--- src/rtl/smag_addsub_pipe.sv ---
// Pipelined sign-magnitude ADD/SUB for MIX words with accumulator operand and sticky
// overflow toggle; valid/ready on input and output so downstream stalls back-pressure.
module smag_addsub_pipe #(
  parameter int MAG_W   = 30,
  parameter int LATENCY = 2
) (
  input  logic             clk,
  input  logic             rst_n,
  input  logic             in_valid,
  output logic             in_ready,
  input  logic [MAG_W:0]   a,
  input  logic [MAG_W:0]   b,
  input  logic             op,
  input  logic             acc_use,
  input  logic             acc_wr,
  output logic             out_valid,
  input  logic             out_ready,
  output logic [MAG_W:0]   result,
  output logic             ovf,
  output logic [MAG_W:0]   acc,
  output logic             ovf_toggle,
  input  logic             ovf_clr
);

  // Handshake: a transfer happens on a rising edge where valid and ready are both high;
  // the producer holds its payload steady until then, and ready never waits on valid.

  logic [LATENCY-1:0] st_valid;
  logic [LATENCY-1:0] st_ovf;
  logic [LATENCY-1:0] st_accwr;
  logic [MAG_W:0]     st_res [LATENCY];
  logic [LATENCY-1:0] ld;

  logic               sa;
  logic               sb;
  logic [MAG_W-1:0]   ma;
  logic [MAG_W-1:0]   mb;
  logic [MAG_W:0]     sum;
  logic [MAG_W:0]     a_eff;
  logic [MAG_W:0]     calc_res;
  logic               calc_ovf;
  logic               acc_pend;
  logic               accept;
  logic               out_hs;
  logic               all_full;

  // Stage-1 arithmetic; equal magnitudes of opposite sign give zero with A's sign.
  always_comb begin
    a_eff    = acc_use ? acc : a;
    sa       = a_eff[MAG_W];
    sb       = b[MAG_W] ^ op;
    ma       = a_eff[MAG_W-1:0];
    mb       = b[MAG_W-1:0];
    sum      = {1'b0, ma} + {1'b0, mb};
    calc_res = '0;
    calc_ovf = 1'b0;
    if (sa == sb) begin
      calc_res = {sa, sum[MAG_W-1:0]};
      calc_ovf = sum[MAG_W];
    end else if (ma >= mb) begin
      calc_res = {sa, ma - mb};
    end else begin
      calc_res = {sb, mb - ma};
    end
  end

  // A stage may load when it, or any stage downstream of it, has room to move.
  always_comb begin
    all_full = 1'b1;
    ld       = '0;
    for (int k = LATENCY - 1; k >= 0; k--) begin
      all_full = all_full & st_valid[k];
      ld[k]    = out_ready | ~all_full;
    end
  end

  assign acc_pend  = |(st_valid & st_accwr);
  assign in_ready  = ld[0] & ~(acc_use & acc_pend);
  assign accept    = in_valid & in_ready;
  assign out_valid = st_valid[LATENCY-1];
  assign result    = st_res[LATENCY-1];
  assign ovf       = st_ovf[LATENCY-1];
  assign out_hs    = out_valid & out_ready;

  always_ff @(posedge clk or negedge rst_n) begin
    if (!rst_n) begin
      st_valid <= '0;
      st_ovf   <= '0;
      st_accwr <= '0;
      for (int k = 0; k < LATENCY; k++) st_res[k] <= '0;
    end else begin
      if (ld[0]) begin
        st_valid[0] <= accept;
        st_res[0]   <= calc_res;
        st_ovf[0]   <= calc_ovf;
        st_accwr[0] <= acc_wr;
      end
      for (int k = 1; k < LATENCY; k++) begin
        if (ld[k]) begin
          st_valid[k] <= st_valid[k-1];
          st_res[k]   <= st_res[k-1];
          st_ovf[k]   <= st_ovf[k-1];
          st_accwr[k] <= st_accwr[k-1];
        end
      end
    end
  end

  // Accumulator and toggle commit only when a result leaves, so a reset discards
  // in-flight work without partial side effects; a set beats a same-cycle clear.
  always_ff @(posedge clk or negedge rst_n) begin
    if (!rst_n) begin
      acc        <= '0;
      ovf_toggle <= 1'b0;
    end else begin
      if (out_hs && st_accwr[LATENCY-1]) acc <= result;
      if (out_hs && ovf)                 ovf_toggle <= 1'b1;
      else if (ovf_clr)                  ovf_toggle <= 1'b0;
    end
  end

endmodule

--- config.mk ---
export PLATFORM = ihp-sg13g2
export DESIGN_NAME = smag_addsub_pipe
export DESIGN_NICKNAME = d
export VERILOG_FILES = /design/src/rtl/smag_addsub_pipe.sv
export SDC_FILE = /design/constraint.sdc
export NUM_CORES = 1
export LEC_CHECK = 0
export ABC_CLOCK_PERIOD_IN_PS = 5800
export BUFFER_PORTS_ARGS = -buffer_cell sg13g2_buf_1
export CAP_MARGIN = 20
export CORE_UTILIZATION = 55
export CTS_CLUSTER_DIAMETER = 100
export CTS_CLUSTER_SIZE = 4
export DETAILED_ROUTE_END_ITERATION = 8
export PLACE_DENSITY = 0.77
export SLEW_MARGIN = 5
export SYNTH_ARGS = -nofsm -noshare
export SYNTH_HDL_FRONTEND = slang
export SYNTH_SLANG_ARGS = --single-unit
export TNS_END_PERCENT = 1
--- constraint.sdc ---
create_clock -name clk -period 5.8 [get_ports clk]
set_input_delay 0.87 -clock clk [delete_from_list [all_inputs] [get_ports clk]]
set_output_delay 0.87 -clock clk [all_outputs]
set_load 0.1 [all_outputs]
**Word-level counts from Yosys, hierarchy flattened**

Index checks and enable logic that the tools add are counted.
Widths: inputs -> output; s select.

- $add $sub $neg: 3
- Order comparisons: 1
- Bitwise gates (word level): 12
- Reductions and logical operators: 4
- Muxes and demuxes: 6
- Eq/ne operators: 1

Operators by type and width:

| cell | count |
|---|---|
| $mux 31 | 3 |
| $sub 30x30->30 | 2 |
| $add 30x30->31 | 1 |
| $ge 30x30->1 | 1 |
| $and 1x1->1 | 5 |
| $mux 1 | 3 |
| $not 1->1 | 3 |
| $and 2x2->2 | 1 |
| $logic_and 1x1->1 | 2 |
| $or 1x1->1 | 2 |
| $reduce_bool 2->1 | 1 |
| $reduce_or 2->1 | 1 |
| $eq 1x1->1 | 1 |
| $xor 1x1->1 | 1 |

- Register bits: 100
- Logic and storage cells: 37
- Output and inout port bits: 66
- Bits of input ports: 70

**Longest topological paths before layout**

Gate-level depths: netlist of run 1.

- Depth in word-level cells: 6
- Gate-level depth with buffers: 20
- Mapped depth without buffers: 12

**Worst setup path before layout of run 1**

Ideal clock, no wire load.

- Path kind: input port to flip-flop
- Start point: in acc_use
- End point: reg st_res[39] in the netlist's numbering
- Setup time: 0.128 ns
- Data arrival time: 2.826 ns
- Path buffers: 5
- Setup slack: 2.846 ns
- Required time: 5.672 ns
- Stages on the path: 17
- Cells stage by stage: buf_16 -> buf_16 -> mux2_1 -> buf_4 -> xnor2_1 -> nor4_1 -> nand4_1 -> o21ai_1 -> nor3_2 -> a22oi_1 -> buf_8 -> buf_8 -> mux2_1 -> a221oi_1 -> a21oi_1 -> xnor2_1 -> o21ai_1

- Word-level cells in the longest chain between the ends: 4
- Elaborated cells between the ends (all ways): 8
- Classes of those cells: 3 x add/sub; 1 x order compare; 1 x eq/ne; 3 x mux

Ends and longest elaborated chain:

| what | RTL line | RTL |
|---|---|---|
| from (decl) | 14 | `input logic acc_use,` |
| $mux 31 * | 49 | `a_eff = acc_use ? acc : a;` |
| $sub 30x30->30 (tied with other cells) | 63 | `calc_res = {sb, mb - ma};` |
| $mux 31 | 60 | `end else if (ma >= mb) begin` |
| $mux 31 * | 57 | `if (sa == sb) begin` |
| to (signal, indexed assignment) | 101 | `st_res[k] <= st_res[k-1];` |
| to (decl) | 31 | `logic [MAG_W:0] st_res [LATENCY];` |

Mark *: on every way between the ends. The rest lies on a longest branch, timed or not.
A chain may end at the register's enable or synchronous reset.

**Worst setup path in the final report of run 1**

Ends and elaborated chain as after synthesis.

==> results.json, run 1 <==
{
  "status": "complete, but fails checks",
  "failed_checks": "fanout limit",
  "dp_slack_ps": 1580,
  "ctsHoldBuffers": 0,
  "ys_types": 34,
  "vias": 9174,
  "area_delta_synth_final_pct": 7.68,
  "clock-sinks": 100,
  "antennaDiodeCount": 0,
  "die_area_mm2": 0.0435,
  "fmaxAchievable_ghz": 0.252,
  "grt_max_degree": 17,
  "end_kind": "register",
  "finalSetupTns_ps": 0,
  "maxCapViolCount": 0,
  "final_common_cell": "buf_1",
  "drtAntennaViolNets": 0,
  "ys_seq_elements": 100,
  "worst-setup-path-type": "primary input to register",
  "netlist_area_mm2": 0.0166,
  "drive_gt1_frac": 0.0169,
  "path_max_fanout": 8,
  "grt_use_total": 0.117,
  "hold_violations": 0,
  "io_buffers": 135,
  "mostFrequentLayoutCells": "buf_1 (222), o21ai_1 (119), mux2_1 (116)",
  "tap-cell-count": 0,
  "drt_wl_total_um": 38200,
  "rsz0062_at_grt": "false",
  "worst_ep_arrival_time_ps": 4130,
  "wl_per_cell_um": 28.0,
  "clockBufferDepth": 2,
  "drv_slew": 0,
  "fin_nets": 1422,
  "p_per_area_mw_per_mm2": 257,
  "drcViolationCount": 0,
  "synthCells": 1231,
  "cts_made_buffers": 17,
  "initial_utilization": 0.563,
  "ir_worst_vdd_mv": 3.36,
  "yosysSeqAreaShare": 0.295,
  "fp.dieW_um": 209,
  "dp_hpwl_um": 31500,
  "io_pins": 136,
  "fin_crit_ps": 3970,
  "gp_congestion": 0.533,
  "fin_ws_ps": 1830,
  "cts_root_buf": "buf_8",
  "drv_fanout": 1,
  "rows": 45,
  "min_period_over_period": 0.684,
  "yosysWarnings": 1,
  "cts_tree": "built",
  "grt_overflow": 0,
  "htree_levels": 4,
  "grt_antenna_before_repair": 0,
  "setup_violations": 0,
  "worstMarginPinSlew_ps": 436,
  "cts_setup_buffers": 0,
  "leakage_nw": 815,
  "die_y_um": 209,
  "first_pass_iters": 5,
  "synth.avg_cell_area_um2": 13.5,
  "relSlewSlack": 0.826,
  "fin_util": 0.606,
  "clk_latency_ps": 310,
  "core_mm2": 0.0295,
  "worstPathRequired_ps": 5970,
  "drt_iter0_drc": 606,
  "clock_skew_ps": 12.5,
  "grt_pass1_vias": 9140,
  "start_kind": "primary input",
  "cts_resized": 0,
  "hp-class": "register to register",
  "fillerInstances": 1637,
  "grt_pass1_wl_um": 59400,
  "clkTransAtPathRegs_ps": 30,
  "syn_nets": 1301,
  "via_per_inst": 6.74
}
metal layers:
| layer | global-route usage | wire length (um) | vias to the layer above | part of all wire |
|---|---|---|---|---|
| Metal4 | 0.00429 | 1820 | 5 | 0.048 |
| Metal3 | 0.205 | 18700 | 339 | 0.49 |
| Metal5 | 0 | 19 | - | 0.00050 |
| Metal1 | - | - | 4599 | - |
| Metal2 | 0.266 | 17600 | 4231 | 0.46 |
state kept, by name, summed over array words and instances (netlist names):
name / cells
ovf_toggle: 1
acc: 31
st_valid: 2
st_accwr: 2
result: 31
st_ovf: 2
st_res: 31
metrics by stage:
step	hold WS, ps	std cells	power, W	instance area (um2)
global placement	272	1333	0.00391	17000
floorplan	262	1231	0.00353	16600
CTS	289	1362	0.00459	17900
finish	289	1362	0.00460	17900
global route	301	1362	0.00483	17900
detailed placement	280	1333	0.00395	17000
where the power goes:
part / switching, W / total [W] / internal [W]
clock: 0.000218 / 0.000639 / 0.000420
sequential: 0.000183 / 0.00158 / 0.00140
combinational: 0.00166 / 0.00237 / 0.000712
total: 0.00206 / 0.00460 / 0.00253
Yosys cell counts:
library cell / instances / share of area
a21o_1: 25 / 0.019
a21oi_1: 115 / 0.063
a21oi_2: 1 / 0.00088
a221oi_1: 33 / 0.029
a22oi_1: 33 / 0.022
and2_1: 39 / 0.021
and3_1: 11 / 0.0084
and4_1: 2 / 0.0018
buf_1: 89 / 0.039
buf_16: 2 / 0.0055
buf_2: 12 / 0.0066
buf_4: 12 / 0.011
buf_8: 6 / 0.0085
dfrbpq_1: 100 / 0.30
inv_1: 49 / 0.016
mux2_1: 116 / 0.13
mux2_2: 1 / 0.0012
nand2_1: 113 / 0.049
nand2b_1: 22 / 0.012
nand3_1: 33 / 0.018
nand3b_1: 10 / 0.0077
nand4_1: 11 / 0.0072
nor2_1: 113 / 0.049
nor2b_1: 25 / 0.014
nor3_1: 33 / 0.018
nor3_2: 1 / 0.00098
nor4_1: 14 / 0.0092
nor4_2: 2 / 0.0026
o21ai_1: 119 / 0.065
or2_1: 17 / 0.0093
or3_1: 5 / 0.0038
or4_1: 3 / 0.0026
xnor2_1: 56 / 0.049
xor2_1: 8 / 0.0070
critical path, stage by stage:
cell and delay [ps]:
buf_1 200, buf_2 210, buf_1 180, mux2_1 280
xnor2_1 220, nor4_1 360, nand4_1 180, o21ai_1 190
nor3_2 70, a22oi_1 270, buf_1 250, buf_1 180
mux2_1 200, a221oi_1 160, a21oi_1 110, xnor2_1 110
o21ai_1 100
cell families (layout without fill, tap and decap cells):
family,count (synthesis),after routing,synth area share
XOR/XNOR,64,64,0.0560
AND/OR/NAND/NOR,454,454,0.236
flip-flops,100,100,0.295
AO/OA/AOI/OAI,326,326,0.199
buffers and inverters,170,301,0.0861
multiplexers,117,117,0.128
final timing paths:
| check | start | end | slack (ps) | cells past startpoint |
|---|---|---|---|---|
| worst min-delay path | st_res[37] | st_res[37] | 290 | 2 |
| worst max register to register | acc[2] | st_res[39] | 2720 | 15 |
| min in group asynchronous | rst_n | acc[10] | 890 | 1 |
| worst max-delay path | acc_use | st_res[39] | 1830 | 17 |
| max in group asynchronous | rst_n | acc[27] | 3770 | 6 |
| worst min register to register | st_res[37] | st_res[37] | 290 | 2 |
area by class of cell:
type / count / area (um2) / area share
repair buffers: 223 / 1620 / 0.0907
clock inverters: 12 / 65.3 / 0.00366
flip-flops and latches: 100 / 4900 / 0.274
inverters: 49 / 267 / 0.0149
multi-input cells: 961 / 10300 / 0.574
clock buffers: 17 / 749 / 0.0420
Power figures use the tool's default switching activity.
==> run 2: changes to the inputs <==
--- a/config.mk
+++ b/config.mk
@@ -5,7 +5,7 @@
 export SDC_FILE = /design/constraint.sdc
 export NUM_CORES = 1
 export LEC_CHECK = 0
-export ABC_CLOCK_PERIOD_IN_PS = 5800
+export ABC_CLOCK_PERIOD_IN_PS = 3790
 export BUFFER_PORTS_ARGS = -buffer_cell sg13g2_buf_1
 export CAP_MARGIN = 20
 export CORE_UTILIZATION = 55
==> constraint.sdc (replaced) <==
create_clock -name clk -period 3.79 [get_ports clk]
set_input_delay 0.5685 -clock clk [delete_from_list [all_inputs] [get_ports clk]]
set_output_delay 0.5685 -clock clk [all_outputs]
set_load 0.1 [all_outputs]
==> run 2 against run 1 <==
  * The flow still finishes with violations (fanout limit)
  * Sequential share of layout area fell by 0.14 points
  * Clock-buffer cell count did not move
  * Wire length rose by 2.2%
  * Register-to-register slack got worse by 1700 ps
  * Combinational power rose by 55%
==> results.json, run 2 (synthesis gave the netlist of run 1 again) <==
{
  "leakage_nw": 801,
  "worstPathRequired_ps": 3970,
  "rows": 45,
  "grt_pass1_wl_um": 60300,
  "via_per_inst": 6.81,
  "drtAntennaViolNets": 0,
  "drv_slew": 0,
  "die_y_um": 209,
  "cts_setup_buffers": 0,
  "core_mm2": 0.0295,
  "end_kind": "register",
  "fin_nets": 1432,
  "ir_worst_vdd_mv": 5.95,
  "wl_per_cell_um": 28.4,
  "grt_overflow": 0,
  "r2r_start": "acc[7]",
  "clock_skew_ps": 6.03,
  "fillerInstances": 1659,
  "final_common_cell": "buf_1",
  "worst-setup-path-type": "primary input to register",
  "wl_metal3_um": 18700,
  "hp-class": "register to register",
  "route.metal4.wl_um": 1900,
  "fin_util": 0.609,
  "initial_utilization": 0.563,
  "drive_gt1_frac": 0.0197,
  "die_area_mm2": 0.0435,
  "io_pins": 136,
  "reg2reg_to": "st_res[58]",
  "wl_metal2_um": 18400,
  "grt_pass1_vias": 9175,
  "cts_tree": "built",
  "startpoint": "acc_use",
  "ctsHoldBuffers": 0,
  "maxCapViolCount": 0,
  "mostFrequentLayoutCells": "buf_1 (228), o21ai_1 (119), mux2_1 (116)",
  "tap-cell-count": 0,
  "worst_ep_arrival_time_ps": 3620,
  "rr_worst_depth": 15,
  "vias": 9343,
  "antennaDiodeCount": 0,
  "hold_ws_ps": 287,
  "clk_latency_ps": 300,
  "cts_made_buffers": 17,
  "cts_resized": 0,
  "drv_fanout": 1,
  "critPathCapture": "st_res[58]",
  "hold_violations": 0,
  "relSlewSlack": 0.828,
  "worstMarginPinSlew_ps": 431,
  "placed_cells": 1343,
  "failed_checks": "fanout limit",
  "start_kind": "primary input",
  "fmaxAchievable_ghz": 0.290,
  "area_delta_synth_final_pct": 8.25,
  "fin_cells": 1372,
  "rsz0062_at_grt": "false",
  "status": "complete, but fails checks",
  "fp.dieW_um": 209,
  "setup_violations": 0,
  "clockBufferDepth": 2,
  "drt_iter0_drc": 638,
  "grt_antenna_before_repair": 0,
  "drcViolationCount": 0,
  "htree_levels": 4,
  "grt_use_total": 0.119,
  "first_pass_iters": 4,
  "p_per_area_mw_per_mm2": 394,
  "drt_wl_total_um": 39000,
  "fin_crit_ps": 3440,
  "min_period_over_period": 0.908,
  "cts_root_buf": "buf_8",
  "dp_hpwl_um": 31800,
  "clkTransAtPathRegs_ps": 30,
  "io_buffers": 135,
  "r2r_slack_ps": 980,
  "finalSetupTns_ps": 0,
  "clock-sinks": 100,
  "gp_congestion": 0.529,
  "grt_max_degree": 17,
  "path_max_fanout": 8
}
-- run 2: cell count changes in the layout (fill, tap and decap cells not counted) --
cell,before,now
buf_1,222,228
buf_2,1,4
buf_8,1,2
-- run 2: where the power goes --
part	switching, W	internal [W]
combinational	0.00257	0.00110
sequential	0.000283	0.00214
clock	0.000334	0.000642
-- run 2: final cells by class --
type | count | area, um2 | share of cell area
multi-input combinational | 961 | 10300 | 0.571
sequential | 100 | 4900 | 0.273
timing repair buffer | 233 | 1710 | 0.0955
clock buffer | 17 | 749 | 0.0417
inverter | 49 | 267 | 0.0149
clock inverter | 12 | 65.3 | 0.00364
-- run 2: critical path: stages --
cell     delay [ps]
buf_1           260
buf_2           230
buf_2           140
mux2_1          250
xnor2_1         190
nor4_2          270
nand4_1         150
o21ai_1         200
nor3_2           60
a22oi_1         270
buf_1           240
buf_1           220
buf_1           130
nand2_1          70
a21oi_1          90
a22oi_1          90
xnor2_1         120
a21oi_1          80
-- run 2: worst min-delay path by stage --
stage,startpoint,end,slack [ps],cells past startpoint
finish,st_res[35],st_res[35],290,2
global route,st_res[45],st_res[45],310,2
CTS,st_res[35],st_res[35],290,2
detailed placement,st_res[35],st_res[35],280,2
global placement,st_res[37],st_res[37],280,2
floorplan,st_res[35],st_res[35],260,2
-- run 2: through the flow --
stage / setup WS (ps) / instance area, um2 / power (W)
6_report: 347 / 17900 / 0.00708
5_1_grt: 153 / 17900 / 0.00744
3_3_place_gp: 290 / 17100 / 0.00600
4_1_cts: 445 / 17900 / 0.00707
2_1_floorplan: 1140 / 16600 / 0.00540
3_5_place_dp: 136 / 17100 / 0.00607
-- run 2: metal layers --
layer | up-vias | share of wire | GRT usage
Metal5 | - | 0.00059 | 0
Metal4 | 4 | 0.049 | 0
Metal3 | 336 | 0.48 | 0.204
Metal2 | 4372 | 0.47 | 0.280
Metal1 | 4631 | - | -
==> run 3: changes to the inputs <==
--- a/config.mk
+++ b/config.mk
@@ -5,14 +5,16 @@
 export SDC_FILE = /design/constraint.sdc
 export NUM_CORES = 1
 export LEC_CHECK = 0
+export ABC_AREA = 1
 export ABC_CLOCK_PERIOD_IN_PS = 3790
 export BUFFER_PORTS_ARGS = -buffer_cell sg13g2_buf_1
 export CAP_MARGIN = 20
+export CORE_ASPECT_RATIO = 0.5
 export CORE_UTILIZATION = 55
 export CTS_CLUSTER_DIAMETER = 100
 export CTS_CLUSTER_SIZE = 4
 export DETAILED_ROUTE_END_ITERATION = 8
-export PLACE_DENSITY = 0.77
+export PLACE_DENSITY = 0.78
 export SLEW_MARGIN = 5
 export SYNTH_ARGS = -nofsm -noshare
 export SYNTH_HDL_FRONTEND = slang
==> run 3 against run 2 <==
  * The run still ends with fanout limit unresolved
  * Utilization increased by 1.5 points
  * Maximum frequency down 1.0%
  * Area after synthesis decreased by 11%
  * Register-to-register slack worse by 200 ps
  * Die area down 7.7%
  * Cell area fell by 9.0%
  * Critical endpoint unchanged
  * Global-route usage down 0.79 points
  * Sequential share of layout area grew 2.7 points
  * Cell count up 2.6%
==> results.json, run 3 <==
{
  "mostFrequentLayoutCells": "nand2_1 (222), buf_1 (199), inv_1 (198)",
  "synthCells": 1242,
  "clockBufferDepth": 2,
  "netlist_area_mm2": 0.0147,
  "drt_iter0_drc": 596,
  "grt_overflow": 0,
  "reg2reg_to": "st_res[58]",
  "synth.area.mux_share": 0.0499,
  "fmaxAchievable_ghz": 0.287,
  "leakage_nw": 693,
  "slowest_delay_ps": 220,
  "synth_compound_gate_area_share": 0.191,
  "critical_path.slowest_cell": "buf_2",
  "grt_use_total": 0.111,
  "antennaDiodeCount": 0,
  "synth_comb_area_leader": "simple AND/OR/NAND/NOR gates",
  "io_pins": 136,
  "failed_checks": "fanout limit",
  "fin_nets": 1468,
  "synth-main-ff-cell": "dfrbpq_1",
  "syn_nets": 1312,
  "drv_fanout": 1,
  "crit_top_cell": "a21oi_2",
  "ys_seq_elements": 100,
  "clock-sinks": 100,
  "rr_worst_depth": 30,
  "htree_levels": 4,
  "synthDominantCellAreaShare": 0.332,
  "tap-cell-count": 0,
  "final_common_cell": "nand2_1",
  "cts_tree": "built",
  "synth_xor_area_frac": 0.00493,
  "grt_max_degree": 17,
  "die_y_um": 151,
  "cts_made_buffers": 17,
  "synth_most_common_cell": "nand2_1",
  "fin_cells": 1408,
  "finalSetupTns_ps": 0,
  "yosysTopAreaCell": "dfrbpq_1",
  "synth.avg_cell_area_um2": 11.9,
  "drt_wl_total_um": 33700,
  "gp_congestion": 0.542,
  "ir_worst_vdd_mv": 7.04,
  "r2r_start": "acc[9]",
  "path_max_fanout": 8,
  "via_per_inst": 5.99,
  "wl_per_cell_um": 24.0,
  "multi_input_area_mm2": 0.00793,
  "hold_violations": 0,
  "cts_root_buf": "buf_8",
  "synthTopCellsByCount": "nand2_1 (222), inv_1 (186), nor2_1 (137)",
  "design_area_mm2": 0.0163,
  "yosysWarnings": 1,
  "dp_hpwl_um": 27900,
  "worst-setup-path-type": "primary input to register",
  "p_per_area_mw_per_mm2": 385,
  "grt_pass1_wl_um": 53100,
  "fillerInstances": 1458,
  "first_pass_iters": 5,
  "r2r_slack_ps": 780,
  "area_delta_synth_final_pct": 10.9,
  "critPathCapture": "st_res[58]",
  "relSlewSlack": 0.821,
  "status": "complete, but fails checks",
  "fin_crit_ps": 3480,
  "clk_latency_ps": 300,
  "initial_utilization": 0.563,
  "yosysSeqAreaShare": 0.332,
  "drcViolationCount": 0,
  "seq_area_mm2": 0.00490,
  "grt_pass1_vias": 8434,
  "drive_gt1_frac": 0.103,
  "worstPathRequired_ps": 3970,
  "end_kind": "register",
  "fp.dieW_um": 266,
  "placed_cells": 1379,
  "maxCapViolCount": 0,
  "worstMarginPinSlew_ps": 449,
  "vias": 8430,
  "ys_types": 35,
  "min_period_over_period": 0.918,
  "rows": 30,
  "startpoint": "acc_use",
  "hp-class": "register to register",
  "drv_slew": 0,
  "drtAntennaViolNets": 0,
  "placed_area_mm2": 0.0155,
  "setup_violations": 0,
  "synth_area_leaders": "dfrbpq_1 (33%), nand2_1 (11%), o21ai_1 (8.0%), a21oi_1 (7.4%), inv_1 (6.9%)",
  "clock_skew_ps": 10.7,
  "grt_antenna_before_repair": 0,
  "clkTransAtPathRegs_ps": 30,
  "core_mm2": 0.0262,
  "die_area_mm2": 0.0402,
  "worst_ep_arrival_time_ps": 3660,
  "rsz0062_at_grt": "false",
  "io_buffers": 135,
  "ctsHoldBuffers": 0,
  "synth_simple_gate_area_share": 0.293,
  "start_kind": "primary input"
}
run 3: cell count changes in the layout (fill, tap and decap cells not counted), sizes merged, moves of 27 or more:
cell / previous run / this run
nor2: 113 / 152
nand2: 113 / 282
xnor2: 56 / 5
mux2: 117 / 40
a221oi: 33 / 3
inv: 61 / 223
nor3: 34 / 7
and2: 39 / 3
buf: 250 / 220
run 3: worst max-delay path, delay by kind of cell:
kind | cells | cell delay, ps
simple gates | 14 | 1150
buf+inv | 8 | 910
compound gates | 10 | 1040
run 3: metrics by stage:
step | hold WS, ps | util | setup slack, ps | power, W
CTS | 267 | 0.624 | 335 | 0.00629
global placement | 280 | 0.593 | 208 | 0.00521
finish | 292 | 0.624 | 311 | 0.00628
global route | 300 | 0.624 | 65.8 | 0.00662
floorplan | 268 | - | 957 | 0.00473
detailed placement | 282 | 0.593 | 67.6 | 0.00528
run 3: layout make-up:
| class | count | area share |
|---|---|---|
| sequential | 100 | 0.300 |
| multi-input combinational | 865 | 0.486 |
| clock buffer | 17 | 0.0459 |
| clock inverter | 12 | 0.00400 |
| timing repair buffer | 203 | 0.0906 |
| inverter | 211 | 0.0740 |
run 3: how the worst min path moves through the flow:
stage	start	end	cells after the start
after floorplan	st_res[34]	st_res[34]	2
after global placement	st_res[34]	st_res[34]	2
after detailed placement	st_res[34]	st_res[34]	2
after CTS	st_res[36]	result[5]	2
after global routing	st_res[36]	result[5]	2
final	st_res[36]	result[5]	2
run 3: power breakdown:
part           total, W  internal, W  switching [W]
logic           0.00299     0.000694        0.00230
registers       0.00231      0.00211       0.000194
clock network  0.000985     0.000642       0.000343
run 3: cell families (layout without fill, tap and decap cells):
logic type | Yosys count | in the layout
DFF | 100 | 100
buffers and inverters | 277 | 443
xor gates and xnor gates | 5 | 5
AOI/OAI and AO/OA | 295 | 295
muxes | 40 | 40
and+or+nand+nor | 525 | 525
run 3: routing by layer:
layer / vias to the layer above / global-route usage / routed length (um)
Metal5: - / 0 / 57
Metal4: 8 / 0.00306 / 1500
Metal2: 3828 / 0.275 / 16800
Metal3: 283 / 0.180 / 15400
Metal1: 4311 / - / -
run 3: what timing repair did:
item	4_1_cts	5_1_grt
setup endpoints to repair	0	1
resized for setup	0	1
setup buffers	0	0
